--- config.mk ---
export PLATFORM = asap7
export DESIGN_NAME = game_flow_ctrl
export DESIGN_NICKNAME = d
export VERILOG_FILES = /design/src/rtl/game_flow_ctrl.sv
export SDC_FILE = /design/constraint.sdc
export NUM_CORES = 1
export LEC_CHECK = 0
export BUFFER_PORTS_ARGS = -buffer_cell BUFx3_ASAP7_75t_R
export CAP_MARGIN = 20
export CORE_ASPECT_RATIO = 0.6
export CORE_MARGIN = 3
export CORE_UTILIZATION = 45
export CORNER = BC
export DETAILED_ROUTE_END_ITERATION = 16
export HOLD_SLACK_MARGIN = 8.0
export PLACE_DENSITY_LB_ADDON = 0.25
export SYNTH_ARGS = -nofsm -noshare
export SYNTH_HDL_FRONTEND = slang
export SYNTH_SLANG_ARGS = --single-unit
--- constraint.sdc ---
# times in ps, capacitances in fF
create_clock -name clk -period 940 [get_ports clk]
set_input_delay 235 -clock clk [delete_from_list [all_inputs] [get_ports clk]]
set_output_delay 235 -clock clk [all_outputs]
set_load 2 [all_outputs]
--- src/rtl/game_flow_ctrl.sv ---
// Game-flow controller: phase sequencing, BCD score, high score and lives,
// plus the sprite enable/blink qualifiers, all timed in frames.
module game_flow_ctrl #(
    parameter int NUM_LIVES       = 3,
    parameter int MAX_NUM_LIVES   = 10,
    parameter int SCORE_DIGITS    = 6,
    parameter int BONUS_DIGIT     = 2,
    parameter int TITLE_FRAMES    = 255,
    parameter int DEATH_FRAMES    = 60,
    parameter int RESPAWN_FRAMES  = 90,
    parameter int BLINK_LOG2      = 3,
    parameter int GAMEOVER_FRAMES = 300
) (
    input  logic                               clk,
    input  logic                               reset,
    input  logic                               frame_pulse,
    input  logic                               start,
    input  logic                               collision,
    input  logic                               add_points,
    input  logic [7:0]                         points,
    output logic [2:0]                         state,
    output logic [$clog2(MAX_NUM_LIVES+1)-1:0] lives,
    output logic [SCORE_DIGITS*4-1:0]          score,
    output logic [SCORE_DIGITS*4-1:0]          high_score,
    output logic [7:0]                         title_scale,
    output logic                               ship_enable,
    output logic                               ship_visible,
    output logic                               invulnerable,
    output logic                               game_over,
    output logic                               bonus_pulse
);

    localparam int LW   = $clog2(MAX_NUM_LIVES + 1);
    localparam int SW   = SCORE_DIGITS * 4;
    localparam int UW   = (SCORE_DIGITS - BONUS_DIGIT) * 4;
    localparam int M0   = (DEATH_FRAMES > RESPAWN_FRAMES) ? DEATH_FRAMES : RESPAWN_FRAMES;
    localparam int M1   = (M0 > GAMEOVER_FRAMES) ? M0 : GAMEOVER_FRAMES;
    localparam int MAXF = (M1 > TITLE_FRAMES) ? M1 : TITLE_FRAMES;
    localparam int FW   = $clog2(MAXF + 1);

    typedef enum logic [2:0] {
        S_TITLE     = 3'd0,
        S_PLAY      = 3'd1,
        S_DYING     = 3'd2,
        S_RESPAWN   = 3'd3,
        S_GAME_OVER = 3'd4
    } state_e;

    state_e        state_q, state_d;
    logic [FW-1:0] frame_q, frame_d;
    logic [7:0]    title_q, title_d;
    logic [LW-1:0] lives_q, lives_d;
    logic [SW-1:0] score_q, score_d;
    logic [SW-1:0] hs_q, hs_d;
    logic [SW-1:0] sum, pts;
    logic [UW-1:0] upper_q, upper_d;
    logic          start_q;
    logic          bonus_q;
    logic          carry;
    logic [4:0]    dig;
    logic          start_rise, active, coll, bonus_inc;

    assign start_rise = start & ~start_q;
    assign active     = (state_q == S_PLAY) || (state_q == S_DYING) ||
                        (state_q == S_RESPAWN);
    assign coll       = (state_q == S_PLAY) && collision;
    // Upper score field changed since last cycle: one bonus per add.
    assign bonus_inc  = active && (score_q[SW-1 -: UW] != upper_q);

    // Single-cycle ripple BCD adder, saturating at all nines.
    always_comb begin
        pts   = {{(SW-8){1'b0}}, points};
        sum   = '0;
        carry = 1'b0;
        dig   = '0;
        for (int i = 0; i < SCORE_DIGITS; i++) begin
            dig = {1'b0, score_q[i*4 +: 4]} + {1'b0, pts[i*4 +: 4]} + {4'd0, carry};
            carry = (dig > 5'd9);
            if (carry) dig = dig - 5'd10;
            sum[i*4 +: 4] = dig[3:0];
        end
        if (carry) sum = {SCORE_DIGITS{4'h9}};
    end

    always_comb begin
        state_d      = state_q;
        lives_d      = lives_q;
        score_d      = score_q;
        hs_d         = hs_q;
        title_d      = title_q;
        upper_d      = score_q[SW-1 -: UW];
        ship_enable  = 1'b0;
        ship_visible = 1'b0;
        invulnerable = 1'b0;
        game_over    = 1'b0;

        if (add_points && active) score_d = sum;

        if (bonus_inc && coll) begin
            lives_d = lives_q;
        end else if (bonus_inc) begin
            if (lives_q != LW'(MAX_NUM_LIVES)) lives_d = lives_q + 1'b1;
        end else if (coll) begin
            lives_d = lives_q - 1'b1;
        end

        unique case (state_q)
            S_TITLE: begin
                if (frame_pulse && title_q != 8'hFF) title_d = title_q + 8'd1;
                if (start_rise && int'(title_q) >= TITLE_FRAMES) begin
                    state_d = S_PLAY;
                    score_d = '0;
                    upper_d = '0;
                    lives_d = LW'(NUM_LIVES);
                end
            end
            S_PLAY: begin
                ship_enable  = 1'b1;
                ship_visible = 1'b1;
                if (coll) begin
                    state_d = (lives_q == LW'(1) && !bonus_inc) ? S_GAME_OVER : S_DYING;
                end
            end
            S_DYING: begin
                if (frame_pulse && frame_q == FW'(DEATH_FRAMES - 1)) state_d = S_RESPAWN;
            end
            S_RESPAWN: begin
                ship_enable  = 1'b1;
                invulnerable = 1'b1;
                ship_visible = ~frame_q[BLINK_LOG2];
                if (frame_pulse && frame_q == FW'(RESPAWN_FRAMES - 1)) state_d = S_PLAY;
            end
            S_GAME_OVER: begin
                game_over = 1'b1;
                if (start_rise || (frame_pulse && frame_q == FW'(GAMEOVER_FRAMES - 1))) begin
                    state_d = S_TITLE;
                    title_d = '0;
                end
            end
            default: state_d = S_TITLE;
        endcase

        if (state_d == S_GAME_OVER && state_q != S_GAME_OVER && score_d > hs_q) hs_d = score_d;
    end

    always_comb begin
        frame_d = frame_q;
        if (state_d != state_q) frame_d = '0;
        else if (frame_pulse)   frame_d = frame_q + 1'b1;
    end

    always_ff @(posedge clk) begin
        if (reset) begin
            state_q <= S_TITLE;
            frame_q <= '0;
            title_q <= '0;
            lives_q <= '0;
            score_q <= '0;
            hs_q    <= '0;
            upper_q <= '0;
            start_q <= 1'b1;
            bonus_q <= 1'b0;
        end else begin
            state_q <= state_d;
            frame_q <= frame_d;
            title_q <= title_d;
            lives_q <= lives_d;
            score_q <= score_d;
            hs_q    <= hs_d;
            upper_q <= upper_d;
            start_q <= start;
            bonus_q <= bonus_inc;
        end
    end

    assign state       = state_q;
    assign lives       = lives_q;
    assign score       = score_q;
    assign high_score  = hs_q;
    assign title_scale = title_q;
    assign bonus_pulse = bonus_q;

endmodule

==> flow_summary.yaml, run 1 <==
synth:
  ys_warn_count: 1
  ys_types: 43
  synthArstFlopShare: 0
  syn_area_per_cell_sq_um: 0.119
  synth_nets: 766
  synth_area_sq_um: 89.3
  ys_seq_area_frac: 0.294
  synth-main-ff-cell: "DFFHQNx1"
  synth_cells: 747
  ys_ff_latch: 90
cells_and_area:
  fillers: 1006
  multi_input_area_sq_um: 55.3
  synthToLayoutAreaGrowth_pct: 9.51
  fin_nets: 822
  antenna_cells: 0
  final_cell_area_sq_um: 97.7
  drive_gt1_frac: 0.330
  seqCellArea_sq_um: 26.2
clocking:
  clk_latency_ps: 50
  hold_buffers: 0
  cts_htree_levels: 3
  clock_sinks: 90
  cts_setup_buffers: 0
  path_clk_slew_ps: 21
  cts_tree: "done"
  cts_root_buf: "BUFx4"
  cts-buffers-inserted: 9
  clockBufferDepth: 2
  ctsResizeCount: 0
pwr:
  ir_drop_uv: 1030
  p_leak_uw: 0.0698
  p_per_area_nw_per_um2: 2770
sta:
  hold_ws_ps: 46.0
  finalCritPeriodShare: 0.972
  setup_violations: 0
  period_needed_ps: 913
  fmax_mhz: 1090
  clock-skew-final_ps: 3.59
  rsz0062_at_grt: "false"
  final-hold-violation-count: 0
  slew_violations: 0
  tightest_slew_ps: 257
  slew_headroom: 0.197
drt:
  wl_per_cell_um: 2.62
  final_antenna_net_count: 0
  drtPass1Iterations: 4
  drc: 0
  viasPerCell: 8.03
  wl_m3_um: 1020
  m2Wirelength_um: 908
  vias: 7115
  wl_m4_um: 329
  routed_wl_um: 2320
  drtIter0Drc: 161
grt:
  grt_pass1_wl_um: 3460
  grtUsageTotal: 0.0662
  grt_max_degree: 50
  grt_overflow: 0
  grt_pass1_vias: 6245
critical_path:
  cp.required_ps: 988
  critPathMaxFanout: 25
  crit_arrival_ps: 961
  cp-end-kind: "flip-flop"
  crit_type: "primary input to flip-flop"
  start_kind: "primary input"
  rrSetupSlack_ps: 170
floorplanning:
  core_sq_um: 191
  initial_core_util: 0.467
  pin_count: 82
  die-area_sq_um: 409
  rows: 39
  fp.dieH_um: 16.9
  fp.dieW_um: 24.2
placement:
  hpwl_um: 1810
  dpl_cell_area_sq_um: 95.6
  place.gp.congestion: 0.570
  numPortBuffers: 81
flow_run:
  cap_viol_max_count: 0
outcome:
  run_status: "complete, no violations"
min_path:
  hp-class: "flip-flop to flip-flop"
## report_power, final
part	internal, uW	switching [uW]	total, uW
Clock	56.3	51.8	108
Combinational	7.76	10.1	17.9
Sequential	144	0.956	145
Total	208	62.8	271
## per-layer routing
layer  part of all wire  track usage
M2                 0.39        0.156
M3                 0.44        0.120
M4                 0.14       0.0330
M5                0.030       0.0127
M6                    0            0
M7                    0            0
## state kept, by name, indices dropped and copies added, names as in the netlist
signal       cells
high_score      24
score           24
upper_q         16
frame_q          9
title_scale      8
lives            4
state            3
bonus_pulse      1
start_q          1
## path summary, 6_finish.rpt
check / start / to / cells after the start
min reg2reg: high_score[1] / high_score[1] / 1
max: points[1] / high_score[14] / 25
max reg2reg: score[0] / high_score[14] / 25
min: high_score[1] / high_score[1] / 1
## cells by family after synthesis
group	after synthesis	synth area share
AOI/OAI and AO/OA	170	0.222
xor gates and xnor gates	43	0.0774
DFF	90	0.294
buffers and inverters	138	0.0859
and+or+nand+nor	296	0.302
adders and majority gates	10	0.0188
## cells in the final DEF, fill, tap and decap left out, types with 7 or more instances in the layout
master / synthesis / layout
OR4x1: 11 / 11
BUFx3: 1 / 85
AND2x2: 33 / 33
AND4x1: 11 / 11
DFFHQNx1: 90 / 90
XNOR2x2: 42 / 42
NAND2x1: 47 / 47
INVx1: 98 / 98
AO32x1: 9 / 9
OA211x2: 13 / 13
AND3x1: 75 / 75
OR3x1: 27 / 27
AOI21x1: 17 / 17
AO21x2: 21 / 21
BUFx4: 0 / 9
OR2x2: 16 / 16
AO21x1: 39 / 39
NOR2x1: 60 / 60
OA21x2: 24 / 24
AO221x1: 9 / 9
OAI21x1: 8 / 8
AOI211x1: 7 / 7
## worst max-delay path, stage by stage
cell	delay, ps
BUFx3	9
INVx1	11
MAJx2	24
MAJx2	21
FAx1	80
AOI21x1	24
FAx1	21
INVx1	18
MAJx2	23
MAJx2	21
FAx1	80
NOR2x1	20
OR2x2	24
AO211x2	22
AO21x2	27
OA21x2	31
OA211x2	28
OR4x1	34
NAND2x1	10
AND5x1	33
AND4x1	28
AO221x1	24
BUFx3	31
NAND2x2	33
AO21x2	32
## metrics by stage
stage	std cells	setup slack, ps	power, uW	util	setup TNS, ps
3_3_place_gp	870	-5.78	169	0.500	-108
4_1_cts	886	38.9	272	0.512	0
3_5_place_dp	870	-17.7	169	0.500	-384
6_report	886	26.7	271	0.512	0
2_1_floorplan	747	62.7	165	-	0
5_1_grt	886	7.14	276	0.512	0
## cell type report
cell class              instances  area share
well taps                      78      0.0233
inverters                      98      0.0439
flip-flops and latches         90       0.268
clock buffers                  14      0.0206
repair buffers                 85      0.0761
multi-input cells             519       0.566
clock inverters                 2     0.00149
## Yosys cell counts (11+ instances only)
| library cell | number | area (sq um) |
|---|---|---|
| BUFx2 | 32 | 2.33 |
| AO21x2 | 21 | 2.14 |
| OR4x1 | 11 | 1.12 |
| OA211x2 | 13 | 1.52 |
| NAND2x1 | 47 | 4.11 |
| OR2x2 | 16 | 1.40 |
| NOR2x1 | 60 | 5.25 |
| DFFHQNx1 | 90 | 26.2 |
| AND4x1 | 11 | 1.12 |
| AO21x1 | 39 | 3.41 |
| AND2x2 | 33 | 2.89 |
| OR3x1 | 27 | 2.36 |
| OA21x2 | 24 | 2.45 |
| AND3x1 | 75 | 6.56 |
| AOI21x1 | 17 | 1.98 |
| INVx1 | 98 | 4.29 |
| XNOR2x2 | 42 | 6.74 |
Power figures use the tool's default switching activity.
==> run 2, diff against run 1 <==
ABC_AREA = 1   (was default)
==> run 2 against run 1 <==
Clock-buffer cell count up 1. Utilization increased by 0.53 points. Total power rose by 4.9%. Critical endpoint is now high_score[9].
==> flow_summary.yaml, run 2 <==
pwr:
  power.share.switching: 0.232
  p_per_area_nw_per_um2: 2580
  combPwrFrac: 0.078
  p_sw_uw: 65.9
  ir_drop_uv: 1540
  clkPwrFrac: 0.413
  p_seq_frac: 0.509
  p_int_uw: 218
  p_leak_uw: 0.0795
cells_and_area:
  drive_gt1_frac: 0.309
  fillers: 1191
  layout_common_cells: "INVx1, NOR2x1, DFFHQNx1"
  antenna_cells: 0
  fin_nets: 945
  layout_commonest_cell: "INVx1"
  synthToLayoutAreaGrowth_pct: 9.81
drt:
  viasPerCell: 6.91
  drtPass1Iterations: 3
  final_antenna_net_count: 0
  drc: 0
  wl_m3_um: 902
  routed_wl_um: 2260
  wl_m4_um: 258
  m2Wirelength_um: 1020
  wl_per_cell_um: 2.23
  drtIter0Drc: 103
  vias: 6999
floorplanning:
  core_sq_um: 213
  rows: 41
  die-area_sq_um: 443
  fp.dieH_um: 17.6
  fp.dieW_um: 25.3
  pin_count: 82
  initial_core_util: 0.471
sta:
  finalCritPeriodShare: 0.932
  period_needed_ps: 876
  tightest_slew_ps: 111
  clock-skew-final_ps: 4.30
  setup_violations: 0
  slew_violations: 0
  final-hold-violation-count: 0
  slew_headroom: 0.652
  fmax_mhz: 1140
  rsz0062_at_grt: "false"
  setup_tns_ps: 0
  hold_ws_ps: 49.1
clocking:
  ctsResizeCount: 0
  cts_htree_levels: 3
  cts_root_buf: "BUFx4"
  hold_buffers: 0
  path_clk_slew_ps: 22
  clock_sinks: 90
  clockBufferDepth: 2
  cts_setup_buffers: 0
  cts-buffers-inserted: 9
  cts_tree: "done"
  clk_latency_ps: 51
critical_path:
  cp.required_ps: 981
  slowest_stage: "FAx1"
  crit_top_cell: "AOI21x1"
  critPathMaxFanout: 10
  r2r_end: "high_score[9]"
  reg2reg_from: "score[1]"
  crit_type: "primary input to flip-flop"
  start_kind: "primary input"
  reg2regPathDepth: 32
  rrSetupSlack_ps: 200
  crit_arrival_ps: 917
  cp-end-kind: "flip-flop"
  slowest_delay_ps: 56
synth:
  synth-main-ff-cell: "DFFHQNx1"
  synth_area_leader_cell: "DFFHQNx1"
  ys_seq_area_frac: 0.262
  synth_common_cells: "INVx1, NOR2x1, DFFHQNx1"
  synth.area.top_cells: "DFFHQNx1, OAI21x1, NOR2x1"
  synth_nets: 872
  synth_cells: 853
  synth_area_sq_um: 100
  syn_area_per_cell_sq_um: 0.117
  ys_warn_count: 1
  ys_ff_latch: 90
  yosysMostFrequentCell: "INVx1"
  synth_top_area_frac: 0.262
  ys_types: 37
  synthArstFlopShare: 0
placement:
  numPortBuffers: 81
  place.gp.congestion: 0.572
  hpwl_um: 1860
grt:
  grt_overflow: 0
  grt_max_degree: 31
  grtUsageTotal: 0.0616
  grt_pass1_vias: 6148
  grt_pass1_wl_um: 3440
min_path:
  hp-class: "flip-flop to flip-flop"
  holdPathEnd: "lives[3]"
  min_path_cells: 1
  min_from: "lives[3]"
flow_run:
  cap_viol_max_count: 0
outcome:
  run_status: "complete, no violations"
run 2: cells by family after synthesis:
group / Yosys count / share of synthesized area
DFF: 90 / 0.262
and+or+nand+nor: 331 / 0.318
AOI/OAI and AO/OA: 199 / 0.225
adders and majority gates: 6 / 0.0115
buffers and inverters: 171 / 0.0939
xor gates and xnor gates: 56 / 0.0898
run 2: metrics by stage:
stage	area, sq um	total power [uW]	setup slack (ps)	util	instances
floorplan	100	169	69.9	-	853
global placement	108	173	27.4	0.506	997
detailed placement	108	173	11.0	0.506	997
CTS	110	286	70.6	0.517	1013
global route	110	290	32.6	0.517	1013
finish	110	284	63.7	0.517	1013
run 2: worst max-delay path, delay by kind of cell:
kind,cells,cell delay [ps]
compound gates,14,279
simple gates,10,127
xor+xnor,1,31
buf+inv,6,109
fa+ha+maj,3,121
run 2: worst max-delay path by stage:
stage	start	end	slack [ps]	cells past startpoint
floorplan	points[0]	high_score[18]	70	33
global placement	points[0]	high_score[8]	27	34
detailed placement	points[0]	high_score[9]	11	33
CTS	points[0]	high_score[14]	71	33
global route	points[0]	high_score[14]	33	33
finish	points[0]	high_score[9]	64	34
run 2: cell type report:
cell class	count	area (sq um)	share of cell area
tap	82	2.39	0.0217
multi-input combinational	592	64.5	0.587
inverter	143	6.44	0.0586
clock buffer	15	2.33	0.0212
sequential	90	26.2	0.239
timing repair buffer	90	7.99	0.0726
clock inverter	1	0.0729	0.000663
run 2: power by group through the flow:
stage | combinational [uW] | sequential, uW | clock (uW)
floorplan | 18.3 | 150 | 0
CTS | 22.5 | 145 | 119
finish | 22.3 | 145 | 117
detailed placement | 22.4 | 150 | 0
global placement | 22.3 | 150 | 0
global route | 23.4 | 145 | 123
run 2: layer usage:
metal  GRT usage  part of all wire
M7             0                 0
M6             0                 0
M5        0.0148             0.033
M4        0.0316              0.11
M3         0.101              0.40
M2         0.154              0.45
==> run 3, diff against run 2 <==
BUFFER_PORTS_ARGS = default   (was -buffer_cell BUFx3_ASAP7_75t_R)
DONT_BUFFER_PORTS = 1   (was default)
==> run 3 against run 2 <==
Wire length increased by 0.75%. First-iteration DRC count rose by 9.7%. Die area stayed put. Flip-flop and latch count unchanged. Fmax fell by 0.68%. Largest cell class unchanged.
==> flow_summary.yaml, run 3 (same netlist as run 2, synthesis figures left out) <==
outcome:
  run_status: "complete, no violations"
cells_and_area:
  drive_gt1_frac: 0.240
  antenna_cells: 0
  fin_nets: 860
  layout_common_cells: "INVx1, NOR2x1, DFFHQNx1"
  layout_commonest_cell: "INVx1"
  fin_util: 0.478
  synthToLayoutAreaGrowth_pct: 1.56
clocking:
  hold_buffers: 0
  clockBufferDepth: 2
  cts_root_buf: "BUFx4"
  cts_tree: "done"
  path_clk_slew_ps: 20
  cts_setup_buffers: 0
  clk_latency_ps: 52
  cts_htree_levels: 3
  ctsResizeCount: 0
  clock_sinks: 90
  cts-buffers-inserted: 9
pwr:
  p_leak_uw: 0.0701
  p_per_area_nw_per_um2: 2470
  ir_drop_uv: 834
floorplanning:
  fp.dieW_um: 25.3
  die-area_sq_um: 443
  pin_count: 82
  fp.dieH_um: 17.6
  core_sq_um: 213
  initial_core_util: 0.471
  rows: 41
critical_path:
  crit_type: "primary input to flip-flop"
  reg2regPathDepth: 32
  cp-end-kind: "flip-flop"
  crit_top_cell: "AOI21x1"
  crit_start: "points[0]"
  slowest_stage: "FAx1"
  start_kind: "primary input"
  critPathMaxFanout: 16
  cp.required_ps: 981
  slowest_delay_ps: 66
  crit_arrival_ps: 923
  reg2reg_from: "score[1]"
sta:
  final-hold-violation-count: 0
  rsz0062_at_grt: "false"
  tightest_slew_ps: 151
  clock-skew-final_ps: 4.65
  slew_violations: 0
  slew_headroom: 0.529
  period_needed_ps: 882
  setup_tns_ps: 0
  fmax_mhz: 1130
  finalCritPeriodShare: 0.939
  setup_violations: 0
drt:
  viasPerCell: 7.20
  wl_per_cell_um: 2.46
  wl_m3_um: 881
  routed_wl_um: 2280
  final_antenna_net_count: 0
  m2Wirelength_um: 1010
  drc: 0
  drtIter0Drc: 113
  wl_m4_um: 293
  vias: 6682
  drtPass1Iterations: 4
grt:
  use_m4: 0.0395
  grt_pass1_vias: 5803
  grtUsageTotal: 0.0623
  grt_pass1_wl_um: 3430
  m2_usage: 0.153
  grt_overflow: 0
  grt_util_m3: 0.0973
  grt_max_degree: 26
  globalRoute.busiestLayer: "M2"
flow_run:
  cap_viol_max_count: 0
min_path:
  min_from: "lives[3]"
  min_path_cells: 1
  hp-class: "flip-flop to flip-flop"
placement:
  numPortBuffers: 0
  place.gp.congestion: 0.550
  hpwl_um: 1860
[run 3: where the power goes]
group          internal [uW]  leakage (uW)  switching, uW
Clock                   35.1       0.00121           53.0
Combinational           7.31        0.0541           11.2
Sequential               144        0.0148          0.530
Total                    186        0.0701           64.7
[run 3: through the flow]
| stage | power [uW] | hold slack (ps) | instance area (sq um) | setup slack, ps | instances |
|---|---|---|---|---|---|
| finish | 251 | 48.6 | 102 | 57.7 | 928 |
| floorplan | 169 | 44.4 | 100 | 69.9 | 853 |
| CTS | 253 | 48.8 | 102 | 70.6 | 928 |
| global route | 258 | 51.3 | 102 | 28.4 | 928 |
| detailed placement | 169 | 48.1 | 100 | 12.0 | 912 |
| global placement | 169 | 47.2 | 100 | 27.7 | 912 |
[run 3: area by class of cell]
| class | count | area (sq um) |
|---|---|---|
| fillers | 1117 | 111 |
| multi-input cells | 592 | 64.5 |
| flip-flops and latches | 90 | 26.2 |
| inverters | 143 | 6.44 |
| well taps | 82 | 2.39 |
| clock buffers | 13 | 1.39 |
| repair buffers | 5 | 0.496 |
| clock inverters | 3 | 0.248 |
[run 3: per-layer routing]
metal  share of wire  vias up
M7                 0        -
M3              0.39      356
M4              0.13       71
M5             0.043        0
M2              0.44     3609
M1                 -     2646
M6                 0        0
[run 3: final timing paths]
path | slack (ps) | to
worst min register to register | 49 | lives[3]
worst max register to register | 171 | high_score[7]
worst min-delay path | 49 | lives[3]
worst max-delay path | 58 | high_score[7]
[run 3: worst max-delay path, delay by kind of cell]
family,cells,cell delay [ps]
buffers and inverters,3,82
xor gates and xnor gates,1,30
adders and majority gates,3,133
AOI/OAI and AO/OA,16,288
and+or+nand+nor,9,129
